==> config.mk <==
export PLATFORM = ihp-sg13g2
export DESIGN_NAME = block_reducer_flat
export DESIGN_NICKNAME = d
export VERILOG_FILES = /design/src/rtl/mult_pkg.sv /design/src/rtl/block_reducer_if.sv /design/src/rtl/block_reducer_datapath.sv /design/src/rtl/block_reducer.sv /design/src/flat_wrapper.sv
export SDC_FILE = /design/constraint.sdc
export NUM_CORES = 1
export LEC_CHECK = 0
export ABC_AREA = 1
export BUFFER_PORTS_ARGS = -buffer_cell sg13g2_buf_2
export CELL_PAD_IN_SITES_DETAIL_PLACEMENT = 1
export CELL_PAD_IN_SITES_GLOBAL_PLACEMENT = 1
export CORE_ASPECT_RATIO = 2
export CORE_UTILIZATION = 39
export CTS_CLUSTER_DIAMETER = 120
export CTS_CLUSTER_SIZE = 4
export DETAILED_ROUTE_END_ITERATION = 7
export PLACE_DENSITY = 0.86
export SLEW_MARGIN = 0
export SYNTH_ARGS = -nofsm -noshare
export SYNTH_HDL_FRONTEND = slang
export SYNTH_SLANG_ARGS = --single-unit
==> constraint.sdc <==
create_clock -name CLK -period 2.1 [get_ports CLK]
set_input_delay 0.21 -clock CLK [delete_from_list [all_inputs] [get_ports CLK]]
set_output_delay 0.21 -clock CLK [all_outputs]
set_load 0.01 [all_outputs]
==> src/rtl/mult_pkg.sv <==
// Constants and state encoding shared between the multiplier and its block reducer.
package mult_pkg;

  localparam int unsigned MEM_DEPTH  = 64;
  localparam int unsigned MEM_ADDR_W = 6;

  typedef enum logic [1:0] {
    IDLE,
    REQ,
    COLLECT,
    DONE
  } reducer_state_t;

endpackage

==> src/rtl/block_reducer_if.sv <==
// Request, multiplier read-stream and result handshake signals of the block reducer.
interface block_reducer_if #(
  parameter int unsigned N     = 32,
  parameter int unsigned DEPTH = 64
);
  localparam int unsigned SW = N + $clog2(DEPTH);

  logic          EN_reduce;
  logic          RDY_reduce;
  logic          VALID_memVal;
  logic [N-1:0]  memVal_data;
  logic          EN_blockRead;
  logic          RES_valid;
  logic          RDY_result;
  logic [SW-1:0] RES_sum;
  logic [N-1:0]  RES_min;
  logic [N-1:0]  RES_max;
  logic          ERR_stray;

  modport slave (
    input  EN_reduce, VALID_memVal, memVal_data, RDY_result,
    output RDY_reduce, EN_blockRead, RES_valid, RES_sum, RES_min, RES_max, ERR_stray
  );

  modport master (
    output EN_reduce, VALID_memVal, memVal_data, RDY_result,
    input  RDY_reduce, EN_blockRead, RES_valid, RES_sum, RES_min, RES_max, ERR_stray
  );

endinterface

==> src/rtl/block_reducer_datapath.sv <==
// Sum/min/max/beat-count registers for one block; last flags the beat that completes it.
module reduce_datapath #(
  parameter int unsigned N     = 32,
  parameter int unsigned DEPTH = 64,
  localparam int unsigned SW   = N + $clog2(DEPTH)
) (
  input  logic          clk,
  input  logic          rst_n,
  input  logic          clear,
  input  logic          accumulate,
  input  logic [N-1:0]  data,
  output logic [SW-1:0] sum_val,
  output logic [N-1:0]  min_val,
  output logic [N-1:0]  max_val,
  output logic          last
);

  localparam int unsigned CW = (DEPTH > 1) ? $clog2(DEPTH) : 1;
  localparam logic [CW-1:0] LAST_CNT = CW'(DEPTH - 1);

  logic [CW-1:0] count;

  // Count never has to hold DEPTH itself: the completing beat is recognised at DEPTH-1.
  assign last = accumulate && (count == LAST_CNT);

  always_ff @(posedge clk or negedge rst_n) begin
    if (!rst_n) begin
      sum_val <= '0;
      min_val <= '1;
      max_val <= '0;
      count   <= '0;
    end else if (clear) begin
      sum_val <= '0;
      min_val <= '1;
      max_val <= '0;
      count   <= '0;
    end else if (accumulate) begin
      sum_val <= sum_val + SW'(data);
      if (data < min_val) min_val <= data;
      if (data > max_val) max_val <= data;
      count <= count + 1'b1;
    end
  end

endmodule

==> src/rtl/block_reducer.sv <==
// Requests a block read from the multiplier, reduces the beats to sum/min/max and holds the result.
module block_reducer
  import mult_pkg::*;
#(
  parameter int unsigned N     = 32,
  parameter int unsigned DEPTH = MEM_DEPTH
) (
  input logic            CLK,
  input logic            RST_N,
  block_reducer_if.slave bus
);

  localparam int unsigned SW = N + $clog2(DEPTH);

  reducer_state_t state;
  logic           en_block_read;
  logic           rdy_reduce;
  logic           res_valid;
  logic           err_stray;

  logic           clear;
  logic           accumulate;
  logic           stray;
  logic           last;
  logic [SW-1:0]  sum_val;
  logic [N-1:0]   min_val;
  logic [N-1:0]   max_val;

  assign clear      = (state == IDLE) && bus.EN_reduce;
  assign accumulate = ((state == REQ) || (state == COLLECT)) && bus.VALID_memVal;
  assign stray      = ((state == IDLE) || (state == DONE)) && bus.VALID_memVal;

  reduce_datapath #(
    .N     (N),
    .DEPTH (DEPTH)
  ) u_datapath (
    .clk        (CLK),
    .rst_n      (RST_N),
    .clear      (clear),
    .accumulate (accumulate),
    .data       (bus.memVal_data),
    .sum_val    (sum_val),
    .min_val    (min_val),
    .max_val    (max_val),
    .last       (last)
  );

  always_ff @(posedge CLK or negedge RST_N) begin
    if (!RST_N) begin
      state         <= IDLE;
      en_block_read <= 1'b0;
      rdy_reduce    <= 1'b1;
      res_valid     <= 1'b0;
      err_stray     <= 1'b0;
    end else begin
      if (stray) err_stray <= 1'b1;
      unique case (state)
        IDLE: begin
          if (bus.EN_reduce) begin
            state         <= REQ;
            en_block_read <= 1'b1;
            rdy_reduce    <= 1'b0;
          end
        end
        REQ: begin
          // The first beat both ends the request and may already complete a DEPTH=1 block.
          if (bus.VALID_memVal) begin
            en_block_read <= 1'b0;
            if (last) begin
              state     <= DONE;
              res_valid <= 1'b1;
            end else begin
              state <= COLLECT;
            end
          end
        end
        COLLECT: begin
          if (last) begin
            state     <= DONE;
            res_valid <= 1'b1;
          end
        end
        DONE: begin
          if (bus.RDY_result) begin
            state      <= IDLE;
            res_valid  <= 1'b0;
            rdy_reduce <= 1'b1;
          end
        end
        default: state <= IDLE;
      endcase
    end
  end

  assign bus.EN_blockRead = en_block_read;
  assign bus.RDY_reduce   = rdy_reduce;
  assign bus.RES_valid    = res_valid;
  assign bus.ERR_stray    = err_stray;
  assign bus.RES_sum      = sum_val;
  assign bus.RES_min      = min_val;
  assign bus.RES_max      = max_val;

endmodule
==> src/flat_wrapper.sv <==
// flat-port wrapper written by rule: the top's interface ports become plain ports
module block_reducer_flat import mult_pkg::*;
#(
  parameter int unsigned N     = 32,
  parameter int unsigned DEPTH = MEM_DEPTH
)
  (CLK, RST_N, bus_EN_reduce, bus_VALID_memVal, bus_memVal_data, bus_RDY_result, bus_RDY_reduce, bus_EN_blockRead, bus_RES_valid, bus_RES_sum, bus_RES_min, bus_RES_max, bus_ERR_stray);
  block_reducer_if #(.N(N), .DEPTH(DEPTH)) bus_i ();
  input logic CLK;
  input logic RST_N;
  input wire logic [$bits(bus_i.EN_reduce)-1:0] bus_EN_reduce;
  input wire logic [$bits(bus_i.VALID_memVal)-1:0] bus_VALID_memVal;
  input wire logic [$bits(bus_i.memVal_data)-1:0] bus_memVal_data;
  input wire logic [$bits(bus_i.RDY_result)-1:0] bus_RDY_result;
  output wire logic [$bits(bus_i.RDY_reduce)-1:0] bus_RDY_reduce;
  output wire logic [$bits(bus_i.EN_blockRead)-1:0] bus_EN_blockRead;
  output wire logic [$bits(bus_i.RES_valid)-1:0] bus_RES_valid;
  output wire logic [$bits(bus_i.RES_sum)-1:0] bus_RES_sum;
  output wire logic [$bits(bus_i.RES_min)-1:0] bus_RES_min;
  output wire logic [$bits(bus_i.RES_max)-1:0] bus_RES_max;
  output wire logic [$bits(bus_i.ERR_stray)-1:0] bus_ERR_stray;
  assign bus_i.EN_reduce = bus_EN_reduce;
  assign bus_i.VALID_memVal = bus_VALID_memVal;
  assign bus_i.memVal_data = bus_memVal_data;
  assign bus_i.RDY_result = bus_RDY_result;
  assign bus_RDY_reduce = bus_i.RDY_reduce;
  assign bus_EN_blockRead = bus_i.EN_blockRead;
  assign bus_RES_valid = bus_i.RES_valid;
  assign bus_RES_sum = bus_i.RES_sum;
  assign bus_RES_min = bus_i.RES_min;
  assign bus_RES_max = bus_i.RES_max;
  assign bus_ERR_stray = bus_i.ERR_stray;
  block_reducer #(.N(N), .DEPTH(DEPTH)) u_core (.CLK(CLK), .RST_N(RST_N), .bus(bus_i));
endmodule
Yosys cells after proc, flatten, opt, wreduce, memory -nomap -nowiden
Index checks and enable logic that the tools add are counted.
{"block": "classes", "addsub": 2, "n_reduce_logical": 19, "n_mux": 26, "order_cmp": 2, "n_eq_ne": 8}
{"cell": "32-bit 2-to-1 mux", "n": 6}
{"cell": "38-bit 2-to-1 mux", "n": 2}
{"cell": "38-bit by 32-bit adder with 38-bit output", "n": 1}
{"cell": "32-bit > comparator", "n": 1}
{"cell": "32-bit < comparator", "n": 1}
{"cell": "6-bit 2-to-1 mux", "n": 2}
{"cell": "2-bit nonzero test", "n": 5}
{"cell": "3-bit AND reduction", "n": 3}
{"cell": "1-bit 2-to-1 mux", "n": 8}
{"cell": "2-bit 2-to-1 mux", "n": 4}
{"cell": "2-bit one-hot mux with 4 select lines", "n": 1}
{"cell": "6-bit by 1-bit adder with 6-bit output, second input constant", "n": 1}
{"cell": "6-bit equality test, second input constant", "n": 1}
{"cell": "2-bit inequality test, second input constant", "n": 3}
{"cell": "2-bit equality test, second input constant", "n": 2}
{"cell": "1-bit logical AND", "n": 4}
{"cell": "1-bit one-hot mux with 2 select lines", "n": 2}
{"cell": "2-bit AND reduction", "n": 2}
{"cell": "4-bit AND reduction", "n": 1}
{"cell": "1-bit one-hot mux with 3 select lines", "n": 1}
{"cell": "3-bit nonzero test", "n": 1}
{"cell": "2-bit by 1-bit equality test with 1-bit output, second input constant", "n": 1}
{"cell": "2-bit zero test", "n": 1}
{"cell": "1-bit logical OR", "n": 2}
{"cell": "2-bit by 1-bit inequality test with 1-bit output, second input constant", "n": 1}
{"block": "word_totals", "elab_cells": 66, "regBits": 114}

Logic depth before layout (Yosys ltp)
Gate-level depths: netlist (run 1).
{"block": "depth", "ltp_word": 7, "ltp_mapped": 28}

Cells and area by module
From an unflattened synthesis (run 1), not the netlist that was laid out.
{"block": "unflattened", "cells_unflattened": 1120, "hier_area_um2": 13652.6}
{"module": "reduce_datapath", "cells_per_inst": 1077, "area_per_inst_um2": 13043.0, "seq_area_each_um2": 5290.8, "n_inst": 1}
{"module": "block_reducer", "cells_per_inst": 43, "area_per_inst_um2": 609.6, "seq_area_each_um2": 293.9, "n_inst": 1}

Worst setup path after synthesis (run 1)
Ideal clock, no wire load.
{"block": "synth_path", "path_kind": "reg2reg", "startpoint": "reg u_core.u_datapath.sum_val[0]", "endpoint": "reg u_core.u_datapath.sum_val[37]", "path_slack_ps": -29, "stages_incl_launch_ff": 28, "required_time_ps": 1981, "setup_ps": 119, "arrival_time_ps": 2010, "cell_sequence": "dfrbpq_1 -> nand2_2 -> o21ai_1 -> nand2b_2 -> nand2_2 -> nand2b_2 -> nand3_1 -> nand3_1 -> nand2b_2 -> nand3_1 -> nand2b_2 -> nand3_1 -> nand2b_2 -> nand2_2 -> nand2_2 -> nand2_2 -> nand2_2 -> nand2_2 -> nand2_2 -> nand4_1 -> nand2_2 -> nand2_2 -> nand2_2 -> nand3_1 -> nor2b_2 -> nand2_2 -> nor2_1 -> nor2_2"}
{"block": "synth_via", "elab_chain_cells": 3}
{"item": "start, declared", "line_no": "block_reducer_datapath.sv:12", "rtl": "output logic [SW-1:0] sum_val,"}
{"item": "start signal, assigned", "line_no": "block_reducer_datapath.sv:38", "rtl": "sum_val <= sum_val + SW'(data);"}
{"item": "38-bit by 32-bit adder with 38-bit output", "line_no": "block_reducer_datapath.sv:38"}
{"item": "38-bit 2-to-1 mux", "line_no": "block_reducer_datapath.sv:37", "rtl": "end else if (accumulate) begin"}
{"item": "38-bit 2-to-1 mux", "line_no": "block_reducer_datapath.sv:32", "rtl": "end else if (clear) begin"}
No other way between the ends. The select of a mux whose other input is x is not followed.
A chain may end at the register's enable or synchronous reset.

Worst setup path in the final report (run 1)
{"block": "layout_path", "startpoint": "reg u_core.u_datapath.sum_val[1]", "endpoint": "reg u_core.u_datapath.sum_val[5]"}
The elaborated chain is that of the path after synthesis.

==> impl_metrics.py, run 1 <==
metrics = {
    "status": {
        "status": "complete, but fails checks",
        "violations": "max-fanout violations, negative setup slack",
    },
    "power_and_ir_drop": {
        "power-per-cell-area_nw_per_um2": 723,
        "power.total_mw": 13.3,
        "max-vdd-ir-drop_uv": 12800,
        "power.leakage_nw": 884,
    },
    "timing": {
        "rsz0062_at_grt": "true",
        "hold_violations": 0,
        "setup_slack_ns": -0.541,
        "final.min_clock_period_ns": 2.64,
        "timing.fmax_mhz": 379,
        "post-route-period-util_pct": 126,
        "clock_skew_ns": 0.0104,
        "setup-violations-final": 57,
        "worst-slew-pin-transition_ns": 0.476,
        "slew_headroom_pct": 81.0,
        "fanout_violations": 1,
        "hold-worst-slack_ns": 0.0582,
        "final_max_slew_viol_count": 0,
        "fin_tns_setup_ns": -10.05,
    },
    "global_routing": {
        "grt_pass1_wl_mm": 67.5,
        "metal2_usage_pct": 35.4,
        "antenna_found_initial": 0,
        "globalRoute.totalOverflow": 0,
        "largest_net_degree_at_the_start_of_global_routing": 17,
        "global_route.usage.metal3_pct": 14.4,
        "grt_util_all_layers_pct": 12.2,
        "globalRoutemetal4Util_pct": 1.90,
        "vias_in_the_first_global_route": 9084,
        "grt_most_used_layer": "Metal2",
    },
    "logic_synthesis": {
        "synth_seq_area_share_pct": 41.7,
        "synth.ff_latch_count": 114,
        "yosysMostFrequentCell": "sg13g2_nand2_1",
        "synth.cell_area_um2": 13400,
        "dominantRegCellSynth": "sg13g2_dfrbpq_1",
        "synth_top_cell_area_share_pct": 41.7,
        "yosysWarnings": 1,
        "cell_taking_the_most_area_after_synthesis": "sg13g2_dfrbpq_1",
        "ys_types": 28,
        "syn-num-nets": 1145,
        "syn-mean-instance-area_um2": 12.1,
        "syn-instance-count": 1108,
        "ys_top_cells_by_area": "sg13g2_dfrbpq_1 (42%), sg13g2_nand2_1 (14%), sg13g2_inv_1 (8.2%), sg13g2_o21ai_1 (7.7%), sg13g2_nor2_1 (6.0%)",
        "top_cell_types_by_occurrence_after_synthesis": "sg13g2_nand2_1 (250), sg13g2_inv_1 (202), sg13g2_dfrbpq_1 (114), sg13g2_o21ai_1 (114), sg13g2_nor2_1 (110)",
    },
    "cells_and_area": {
        "final_layout_size_suffix_gt1_share_pct": 20.3,
        "filler_cell_count": 2564,
        "design_area_um2": 18400,
        "final_cells": 1508,
        "final_nets": 1533,
        "area.growth.synth_to_final_pct": 37.3,
        "fin_util_pct": 54.8,
        "antenna-diode-count": 0,
    },
    "setup_path": {
        "crit_required_ns": 2.35,
        "setup.worst_path.end_class": "flop",
        "worst_path_most_repeated_cell": "sg13g2_buf_1",
        "critical-path-slowest-cell": "sg13g2_dfrbpq_2",
        "rrSetupSlack_ns": -0.54,
        "arrival_ns": 2.89,
        "path_max_fanout": 4,
        "timing.critical_path.from_type": "flop",
        "crit_type": "flop to flop",
        "crit_path_max_incr_delay_ns": 0.20,
    },
    "floorplan": {
        "fp-row-count": 68,
        "die_width_um": 166,
        "initial_utilization_pct": 39.9,
        "dieArea_um2": 49300,
        "floorplan.core_area_um2": 33600,
        "io_pins": 143,
        "chipHeight_um": 297,
        "floorplan.tapcells": 0,
    },
    "detailed_routing": {
        "num_vias": 9114,
        "drt_drc_violations_left": 0,
        "routedWlPerCell_um": 29.6,
        "route.final.wire_length_mm": 44.6,
        "total_metal4_wirelength_after_detailed_routing_mm": 3.30,
        "drt_first_iter_violations": 599,
        "drt-metal2-wl_mm": 25.6,
        "drt_pass1_iterations": 4,
        "route.antenna.remaining_nets": 0,
        "metal3RoutedLength_mm": 15.7,
        "vias_per_cell": 6.04,
    },
    "clock_network": {
        "cts_tree": "done",
        "tritoncts.num_buffers": 49,
        "cts.path.max_buffers": 3,
        "clk-insertion-delay-late_ns": 0.38,
        "htree_num_levels": 5,
        "clkSinkCount": 114,
        "cts-root-buf": "sg13g2_buf_8",
        "clkTransAtPathRegs_ns": 0.03,
    },
    "run": {
        "max-cap-violations": 0,
    },
    "place": {
        "dp_cells": 1359,
        "gp_congestion": 0.512,
        "dpl_worst_slack_ns": -0.400,
        "port_buffers": 142,
        "dp_hpwl_mm": 31.3,
        "dpl-instance-area_um2": 15700,
    },
    "hold_path": {
        "worst_hold_class": "primary input to flop",
    },
}
==> layout by cell type, fill, tap and decap left out, drive strengths merged <==
cell         instances
nand3               72
a22oi               20
dfrbpq             114
o21ai              114
or2                  1
nor2               112
dlygate4sd3          1
nand2              278
a21oi               70
a221oi               2
nor2b               12
xnor2                1
a21o                 7
nand3b               7
and4                 1
nor3                11
nand2b              16
inv                216
buf                423
xor2                 1
and2                10
nand4                9
and3                 1
nor4                 9
==> critical path: cells and delay by family, from the launching register on <==
family | cells | cell delay [ns]
flops | 1 | 0.20
simple gates | 7 | 0.51
buf+inv | 24 | 1.71
compound gates | 2 | 0.11
==> kinds of logic after synthesis <==
kind of cell              Yosys count  share of synthesized area [%]
and+or+nand+nor                   539                           32.8
AOI/OAI and AO/OA                 213                           15.0
xor gates and xnor gates            2                          0.217
DFF                               114                           41.7
buffers and inverters             240                           10.3
==> power breakdown <==
| part | total (mW) | internal, mW | switching [mW] |
|---|---|---|---|
| clock network | 3.25 | 2.28 | 0.970 |
| logic | 5.19 | 2.18 | 3.00 |
| registers | 4.86 | 4.28 | 0.579 |
==> metal layers <==
| layer | up-vias | part of all wire, % |
|---|---|---|
| Metal1 | 4395 | - |
| Metal2 | 4344 | 57 |
| Metal3 | 373 | 35 |
| Metal4 | 2 | 7.4 |
| Metal5 | - | 0.056 |
==> state kept, by name, indices dropped and copies added, names as in the netlist <==
signal and count:
u_core.bus.RES_valid 1, u_core.u_datapath.sum_val 38, u_core.u_datapath.min_val 32, u_core.u_datapath.count 6
u_core.bus.ERR_stray 1, u_core.bus.EN_blockRead 1, u_core.bus.RDY_reduce 1, u_core.state 2
u_core.u_datapath.max_val 32
==> worst paths after layout <==
kind / startpoint / end / cells past startpoint
max: u_core.u_datapath.sum_val[1]$_DFFE_PN0P_ / u_core.u_datapath.sum_val[5]$_DFFE_PN0P_ / 33
min: bus_VALID_memVal / u_core.bus.ERR_stray$_DFFE_PN0P_ / 2
max reg2reg: u_core.u_datapath.sum_val[1]$_DFFE_PN0P_ / u_core.u_datapath.sum_val[5]$_DFFE_PN0P_ / 33
min reg2reg: u_core.bus.ERR_stray$_DFFE_PN0P_ / u_core.bus.ERR_stray$_DFFE_PN0P_ / 1
max in group asynchronous: RST_N / u_core.u_datapath.min_val[15]$_DFFE_PN1P_ / 3
min in group asynchronous: RST_N / u_core.u_datapath.sum_val[34]$_DFFE_PN0P_ / 1
==> layout make-up <==
class | count | area, um2 | area share [%]
clock inverters | 14 | 76.2 | 0.415
multi-input cells | 754 | 6580 | 35.8
repair buffers | 375 | 3510 | 19.1
inverters | 202 | 1110 | 6.04
flip-flops and latches | 114 | 5590 | 30.4
clock buffers | 49 | 1500 | 8.18
==> repair_timing <==
item,4_1_cts,5_1_grt
endpoints found under the hold margin,2,0
setup endpoints to repair,39,92
setup buffers,123,12
hold buffers,1,0
gates resized for setup,13,65
pin swaps,2,18
Note: power is estimated with default switching activity, not from simulation.
==> run 2, diff against run 1 <==
--- a/config.mk
+++ b/config.mk
@@ -10,11 +10,11 @@
 export CELL_PAD_IN_SITES_DETAIL_PLACEMENT = 1
 export CELL_PAD_IN_SITES_GLOBAL_PLACEMENT = 1
 export CORE_ASPECT_RATIO = 2
-export CORE_UTILIZATION = 39
+export CORE_UTILIZATION = 46
 export CTS_CLUSTER_DIAMETER = 120
 export CTS_CLUSTER_SIZE = 4
 export DETAILED_ROUTE_END_ITERATION = 7
-export PLACE_DENSITY = 0.86
+export PLACE_DENSITY_LB_ADDON = 0.12
 export SLEW_MARGIN = 0
 export SYNTH_ARGS = -nofsm -noshare
 export SYNTH_HDL_FRONTEND = slang
==> constraint.sdc (replaced) <==
create_clock -name CLK -period 3.2 [get_ports CLK]
set_input_delay 0.32 -clock CLK [delete_from_list [all_inputs] [get_ports CLK]]
set_output_delay 0.32 -clock CLK [all_outputs]
set_load 0.01 [all_outputs]
==> run 2 against run 1 <==
  * The flow finishes with violations (max-fanout violations)
  * First-iteration DRC count decreased by 14%
  * Die area decreased by 13%
  * Sequential power shrank 35%
  * Register-to-register slack improved by 1.2 ns
  * Non-clock buffer count is 177 lower
  * Worst setup slack improved by 1.2 ns
  * Total power down 41%
  * Largest cell class unchanged
  * Highest routed layer unchanged
==> impl_metrics.py, run 2 (synthesis gave the netlist of run 1 again) <==
metrics = {
    "detailed_routing": {
        "vias_per_cell": 6.03,
        "routedWlPerCell_um": 28.1,
        "route.final.wire_length_mm": 37.4,
        "num_vias": 8025,
        "drt_first_iter_violations": 517,
        "route.antenna.remaining_nets": 0,
        "drt_pass1_iterations": 5,
        "drt_drc_violations_left": 0,
    },
    "setup_path": {
        "critical-path-slowest-cell": "sg13g2_dfrbpq_1",
        "arrival_ns": 2.83,
        "timing.critical_path.from_type": "flop",
        "worstReg2RegStart": "u_core.u_datapath.sum_val[0]$_DFFE_PN0P_",
        "rrSetupSlack_ns": 0.62,
        "setup.worst_path.end_class": "flop",
        "crit_required_ns": 3.45,
        "cp_num_buf_inv": 0,
        "crit_type": "flop to flop",
        "crit_path_max_incr_delay_ns": 0.23,
        "critical_path.reg2reg.endpoint": "u_core.u_datapath.sum_val[37]$_DFFE_PN0P_",
        "path_max_fanout": 5,
        "worst_path_most_repeated_cell": "sg13g2_nand2_2",
        "crit_cells": 28,
        "reg2reg_depth": 28,
        "critical-path-top-delay-family": "simple AND/OR/NAND/NOR gates",
    },
    "cells_and_area": {
        "largest_registers": "u_core.u_datapath.sum_val (38), u_core.u_datapath.max_val (32), u_core.u_datapath.min_val (32)",
        "final_layout_size_suffix_gt1_share_pct": 17.1,
        "mostFrequentLayoutCells": "sg13g2_nand2_1 (250), sg13g2_inv_1 (216), sg13g2_buf_2 (143), sg13g2_o21ai_1 (114), sg13g2_dfrbpq_1 (114)",
        "final_cells": 1331,
        "max_flop_register": "u_core.u_datapath.sum_val",
        "filler_cell_count": 2162,
        "fin_util_pct": 57.3,
        "final_common_cell": "sg13g2_nand2_1",
        "area.growth.synth_to_final_pct": 22.4,
        "final_nets": 1356,
        "antenna-diode-count": 0,
        "largest_register_ffs": 38,
    },
    "timing": {
        "post-route-period-util_pct": 80.7,
        "final_max_slew_viol_count": 0,
        "fin_tns_setup_ns": 0,
        "worst-slew-pin-transition_ns": 0.422,
        "timing.fmax_mhz": 387,
        "setup_slack_ns": 0.618,
        "rsz0062_at_grt": "false",
        "clock_skew_ns": 0.00616,
        "final.min_clock_period_ns": 2.58,
        "hold_violations": 0,
        "setup-violations-final": 0,
        "fanout_violations": 1,
        "slew_headroom_pct": 83.2,
    },
    "power_and_ir_drop": {
        "power.leakage_nw": 708,
        "max-vdd-ir-drop_uv": 8530,
        "power.total_mw": 7.89,
        "power-per-cell-area_nw_per_um2": 482,
    },
    "clock_network": {
        "cts-root-buf": "sg13g2_buf_8",
        "cts_tree": "done",
        "tritoncts.num_buffers": 49,
        "clkSinkCount": 114,
        "cts.path.max_buffers": 3,
        "clkTransAtPathRegs_ns": 0.02,
        "htree_num_levels": 5,
        "ctsHoldBuffers": 0,
        "clk-insertion-delay-late_ns": 0.37,
        "postCtsSetupRepairBufs": 0,
        "post_cts.resized_instances": 0,
    },
    "global_routing": {
        "globalRoute.totalOverflow": 0,
        "vias_in_the_first_global_route": 7888,
        "largest_net_degree_at_the_start_of_global_routing": 17,
        "grt_util_all_layers_pct": 11.7,
        "global_route.usage.metal3_pct": 15.9,
        "grt_pass1_wl_mm": 56.8,
        "metal2_usage_pct": 32.4,
        "grt_most_used_layer": "Metal2",
        "antenna_found_initial": 0,
        "globalRoutemetal4Util_pct": 0.186,
    },
    "place": {
        "dp_cells": 1268,
        "gp_congestion": 0.526,
        "dp_hpwl_mm": 29.6,
        "dpl_worst_slack_ns": 0.453,
        "port_buffers": 142,
    },
    "floorplan": {
        "floorplan.core_area_um2": 28600,
        "fp-row-count": 63,
        "chipHeight_um": 276,
        "die_width_um": 156,
        "floorplan.tapcells": 0,
        "dieArea_um2": 43000,
        "initial_utilization_pct": 46.9,
        "io_pins": 143,
    },
    "hold_path": {
        "hp-start": "bus_RDY_result",
        "hold_path_end": "u_core.state[1]$_DFFE_PN0P_",
        "worstHoldPathCells": 2,
        "worst_hold_class": "primary input to flop",
    },
    "status": {
        "status": "complete, but fails checks",
        "violations": "max-fanout violations",
    },
    "run": {
        "max-cap-violations": 0,
    },
}
-- run 2: power breakdown --
group	switching, mW	internal (mW)
logic	1.66	0.947
clock network	0.613	1.49
registers	0.376	2.80
-- run 2: worst max path at each step --
stage,startpoint,end
finish,u_core.u_datapath.sum_val[0]$_DFFE_PN0P_,u_core.u_datapath.sum_val[37]$_DFFE_PN0P_
global route,u_core.u_datapath.sum_val[0]$_DFFE_PN0P_,u_core.u_datapath.sum_val[37]$_DFFE_PN0P_
CTS,u_core.u_datapath.sum_val[0]$_DFFE_PN0P_,u_core.u_datapath.sum_val[37]$_DFFE_PN0P_
detailed placement,bus_memVal_data[0],u_core.u_datapath.sum_val[37]$_DFFE_PN0P_
global placement,bus_memVal_data[0],u_core.u_datapath.sum_val[37]$_DFFE_PN0P_
floorplan,bus_memVal_data[0],u_core.u_datapath.sum_val[37]$_DFFE_PN0P_
-- run 2: per-stage QoR --
stage / area, um2 / hold slack (ns)
floorplan: 13400 / 0.268
global placement: 14800 / 0.274
detailed placement: 14800 / 0.278
CTS: 16400 / 0.0928
global route: 16400 / 0.0909
finish: 16400 / 0.119
-- run 2: layer usage --
layer | wire length (um) | part of all wire [%]
Metal4 | 1630 | 4.4
Metal5 | 18 | 0.048
Metal3 | 14400 | 39
Metal2 | 21300 | 57
-- run 2: area by class of cell --
| type | instances | area (um2) | area share (%) |
|---|---|---|---|
| Clock buffer | 49 | 1500 | 9.18 |
| Clock inverter | 14 | 76.2 | 0.465 |
| Inverter | 202 | 1100 | 6.71 |
| Multi-Input combinational cell | 754 | 6420 | 39.2 |
| Sequential cell | 114 | 5580 | 34.1 |
| Timing Repair Buffer | 198 | 1700 | 10.4 |
==> run 3, diff against run 2 <==
--- a/config.mk
+++ b/config.mk
@@ -10,7 +10,7 @@
 export CELL_PAD_IN_SITES_DETAIL_PLACEMENT = 1
 export CELL_PAD_IN_SITES_GLOBAL_PLACEMENT = 1
 export CORE_ASPECT_RATIO = 2
-export CORE_UTILIZATION = 46
+export CORE_UTILIZATION = 39
 export CTS_CLUSTER_DIAMETER = 120
 export CTS_CLUSTER_SIZE = 4
 export DETAILED_ROUTE_END_ITERATION = 7
==> constraint.sdc (replaced) <==
create_clock -name CLK -period 2.1 [get_ports CLK]
set_input_delay 0.21 -clock CLK [delete_from_list [all_inputs] [get_ports CLK]]
set_output_delay 0.21 -clock CLK [all_outputs]
set_load 0.01 [all_outputs]
==> run 3 against run 2 <==
  * The run ends with max-fanout violations, negative setup slack unresolved
  * Maximum frequency is 4.3% higher
  * Non-clock buffer count is 178 higher
  * First-iteration DRC count is 3.9% lower
  * Clock skew is 0.0034 ns higher
  * Via count is 9.8% higher
  * Worst setup slack worse by 0.99 ns
  * Largest power group is now combinational logic
==> impl_metrics.py, run 3 (synthesis gave the netlist of run 1 again) <==
metrics = {
    "floorplan": {
        "io_pins": 143,
        "chipHeight_um": 297,
        "die_width_um": 166,
        "dieArea_um2": 49300,
        "fp-row-count": 68,
        "floorplan.core_area_um2": 33600,
        "initial_utilization_pct": 39.9,
        "floorplan.tapcells": 0,
    },
    "setup_path": {
        "critical-path-slowest-cell": "sg13g2_dfrbpq_2",
        "timing.critical_path.from_type": "flop",
        "worst_path_most_repeated_cell": "sg13g2_nand2_2",
        "critical-path-top-delay-family": "simple AND/OR/NAND/NOR gates",
        "crit_path_max_incr_delay_ns": 0.18,
        "crit_type": "flop to flop",
        "arrival_ns": 2.73,
        "setup.worst_path.end_class": "flop",
        "path_max_fanout": 2,
        "crit_required_ns": 2.35,
        "rrSetupSlack_ns": -0.38,
        "cp_num_buf_inv": 1,
    },
    "cells_and_area": {
        "largest_register_ffs": 38,
        "final_layout_size_suffix_gt1_share_pct": 22.9,
        "multi_input_area_um2": 6670,
        "area.growth.synth_to_final_pct": 39.1,
        "design_area_um2": 18600,
        "largest_registers": "u_core.u_datapath.sum_val (38), u_core.u_datapath.max_val (32), u_core.u_datapath.min_val (32)",
        "final_cells": 1509,
        "sequential_cell_area_um2": 5590,
        "final_common_cell": "sg13g2_inv_1",
        "final_nets": 1534,
        "max_flop_register": "u_core.u_datapath.sum_val",
        "fin_util_pct": 55.5,
        "filler_cell_count": 2537,
        "mostFrequentLayoutCells": "sg13g2_inv_1 (214), sg13g2_nand2_1 (211), sg13g2_buf_1 (181), sg13g2_buf_2 (164), sg13g2_o21ai_1 (114)",
        "antenna-diode-count": 0,
    },
    "timing": {
        "worst-slew-pin-transition_ns": 0.489,
        "slew_headroom_pct": 80.5,
        "post-route-period-util_pct": 118,
        "setup_slack_ns": -0.376,
        "final_max_slew_viol_count": 0,
        "timing.fmax_mhz": 404,
        "rsz0062_at_grt": "true",
        "fin_tns_setup_ns": -4.24,
        "clock_skew_ns": 0.00952,
        "final.min_clock_period_ns": 2.48,
        "fanout_violations": 1,
        "setup-violations-final": 18,
        "hold_violations": 0,
    },
    "place": {
        "dp_cells": 1363,
        "gp_congestion": 0.511,
        "dp_hpwl_mm": 31.1,
        "dpl-instance-area_um2": 15700,
        "port_buffers": 142,
    },
    "detailed_routing": {
        "num_vias": 8812,
        "drt_first_iter_violations": 497,
        "vias_per_cell": 5.84,
        "route.final.wire_length_mm": 42.2,
        "drt_drc_violations_left": 0,
        "route.antenna.remaining_nets": 0,
        "routedWlPerCell_um": 28.0,
        "drt_pass1_iterations": 5,
    },
    "power_and_ir_drop": {
        "comb_power_share_pct": 39.6,
        "p_sw_mw": 4.49,
        "power_report.internal_total_mw": 8.89,
        "power.total_mw": 13.4,
        "power.leakage_nw": 888,
        "power_switching_share_pct": 33.5,
        "pwr-share-seq_pct": 36.1,
        "max-vdd-ir-drop_uv": 11700,
        "clock_power_share_pct": 24.2,
        "power-per-cell-area_nw_per_um2": 718,
    },
    "hold_path": {
        "worst_hold_class": "primary input to flop",
    },
    "global_routing": {
        "largest_net_degree_at_the_start_of_global_routing": 17,
        "grt_pass1_wl_mm": 63.8,
        "globalRoute.totalOverflow": 0,
        "grt_util_all_layers_pct": 11.4,
        "antenna_found_initial": 0,
        "vias_in_the_first_global_route": 8908,
    },
    "clock_network": {
        "clkSinkCount": 114,
        "cts-root-buf": "sg13g2_buf_8",
        "htree_num_levels": 5,
        "tritoncts.num_buffers": 49,
        "clkTransAtPathRegs_ns": 0.03,
        "cts_tree": "done",
        "clk-insertion-delay-late_ns": 0.38,
        "cts.path.max_buffers": 3,
    },
    "status": {
        "status": "complete, but fails checks",
        "violations": "max-fanout violations, negative setup slack",
    },
    "run": {
        "max-cap-violations": 0,
    },
}
run 3: per-layer routing:
layer | global-route usage, % | wire, um
Metal3 | 14.8 | 15800
Metal4 | 0.541 | 1800
Metal5 | 0 | 0
Metal2 | 32.7 | 24700
run 3: final timing paths:
| path | start | end | cells after the start |
|---|---|---|---|
| hold / removal | bus_VALID_memVal | u_core.bus.ERR_stray$_DFFE_PN0P_ | 2 |
| setup / recovery | u_core.u_datapath.sum_val[0]$_DFFE_PN0P_ | u_core.u_datapath.sum_val[30]$_DFFE_PN0P_ | 28 |
| hold reg to reg | u_core.bus.ERR_stray$_DFFE_PN0P_ | u_core.bus.ERR_stray$_DFFE_PN0P_ | 1 |
| setup reg to reg | u_core.u_datapath.sum_val[0]$_DFFE_PN0P_ | u_core.u_datapath.sum_val[30]$_DFFE_PN0P_ | 28 |
| max in group asynchronous | RST_N | u_core.u_datapath.sum_val[1]$_DFFE_PN0P_ | 3 |
| min in group asynchronous | RST_N | u_core.u_datapath.sum_val[17]$_DFFE_PN0P_ | 2 |
run 3: worst reg2reg max path, delay by kind of cell, from the launching register on:
kind | cells | stage delay (ns)
AOI/OAI and AO/OA | 1 | 0.15
buffers and inverters | 1 | 0.12
DFF | 1 | 0.18
and+or+nand+nor | 26 | 1.88
run 3: repair_timing:
action                                  CTS  global route
pin swaps                                 8            16
hold endpoints to repair                  2             0
setup buffers                           109            27
hold buffers                              1             0
endpoints found under the setup margin   29            84
resized for setup                        13           109
run 3: per-stage QoR:
stage | hold WS, ns | worst slack [ns]
floorplan | 0.268 | 0.00210
global placement | 0.276 | -0.322
detailed placement | 0.275 | -0.361
CTS | 0.0295 | -0.202
global route | 0.0298 | -0.610
finish | 0.0556 | -0.376
run 3: cell type report:
type	count	share of cell area [%]
Sequential cell	114	30.0
Inverter	202	5.94
Clock inverter	14	0.409
Clock buffer	49	8.08
Multi-Input combinational cell	754	35.8
Timing Repair Buffer	376	19.7
run 3: power by group through the flow:
stage               combinational, mW  sequential [mW]  clock, mW
finish                           5.30             4.83       3.24
global route                     5.90             4.93       3.38
CTS                              4.83             4.82       3.23
detailed placement               4.43             4.84          0
global placement                 4.33             4.83          0
floorplan                        2.27             4.78          0
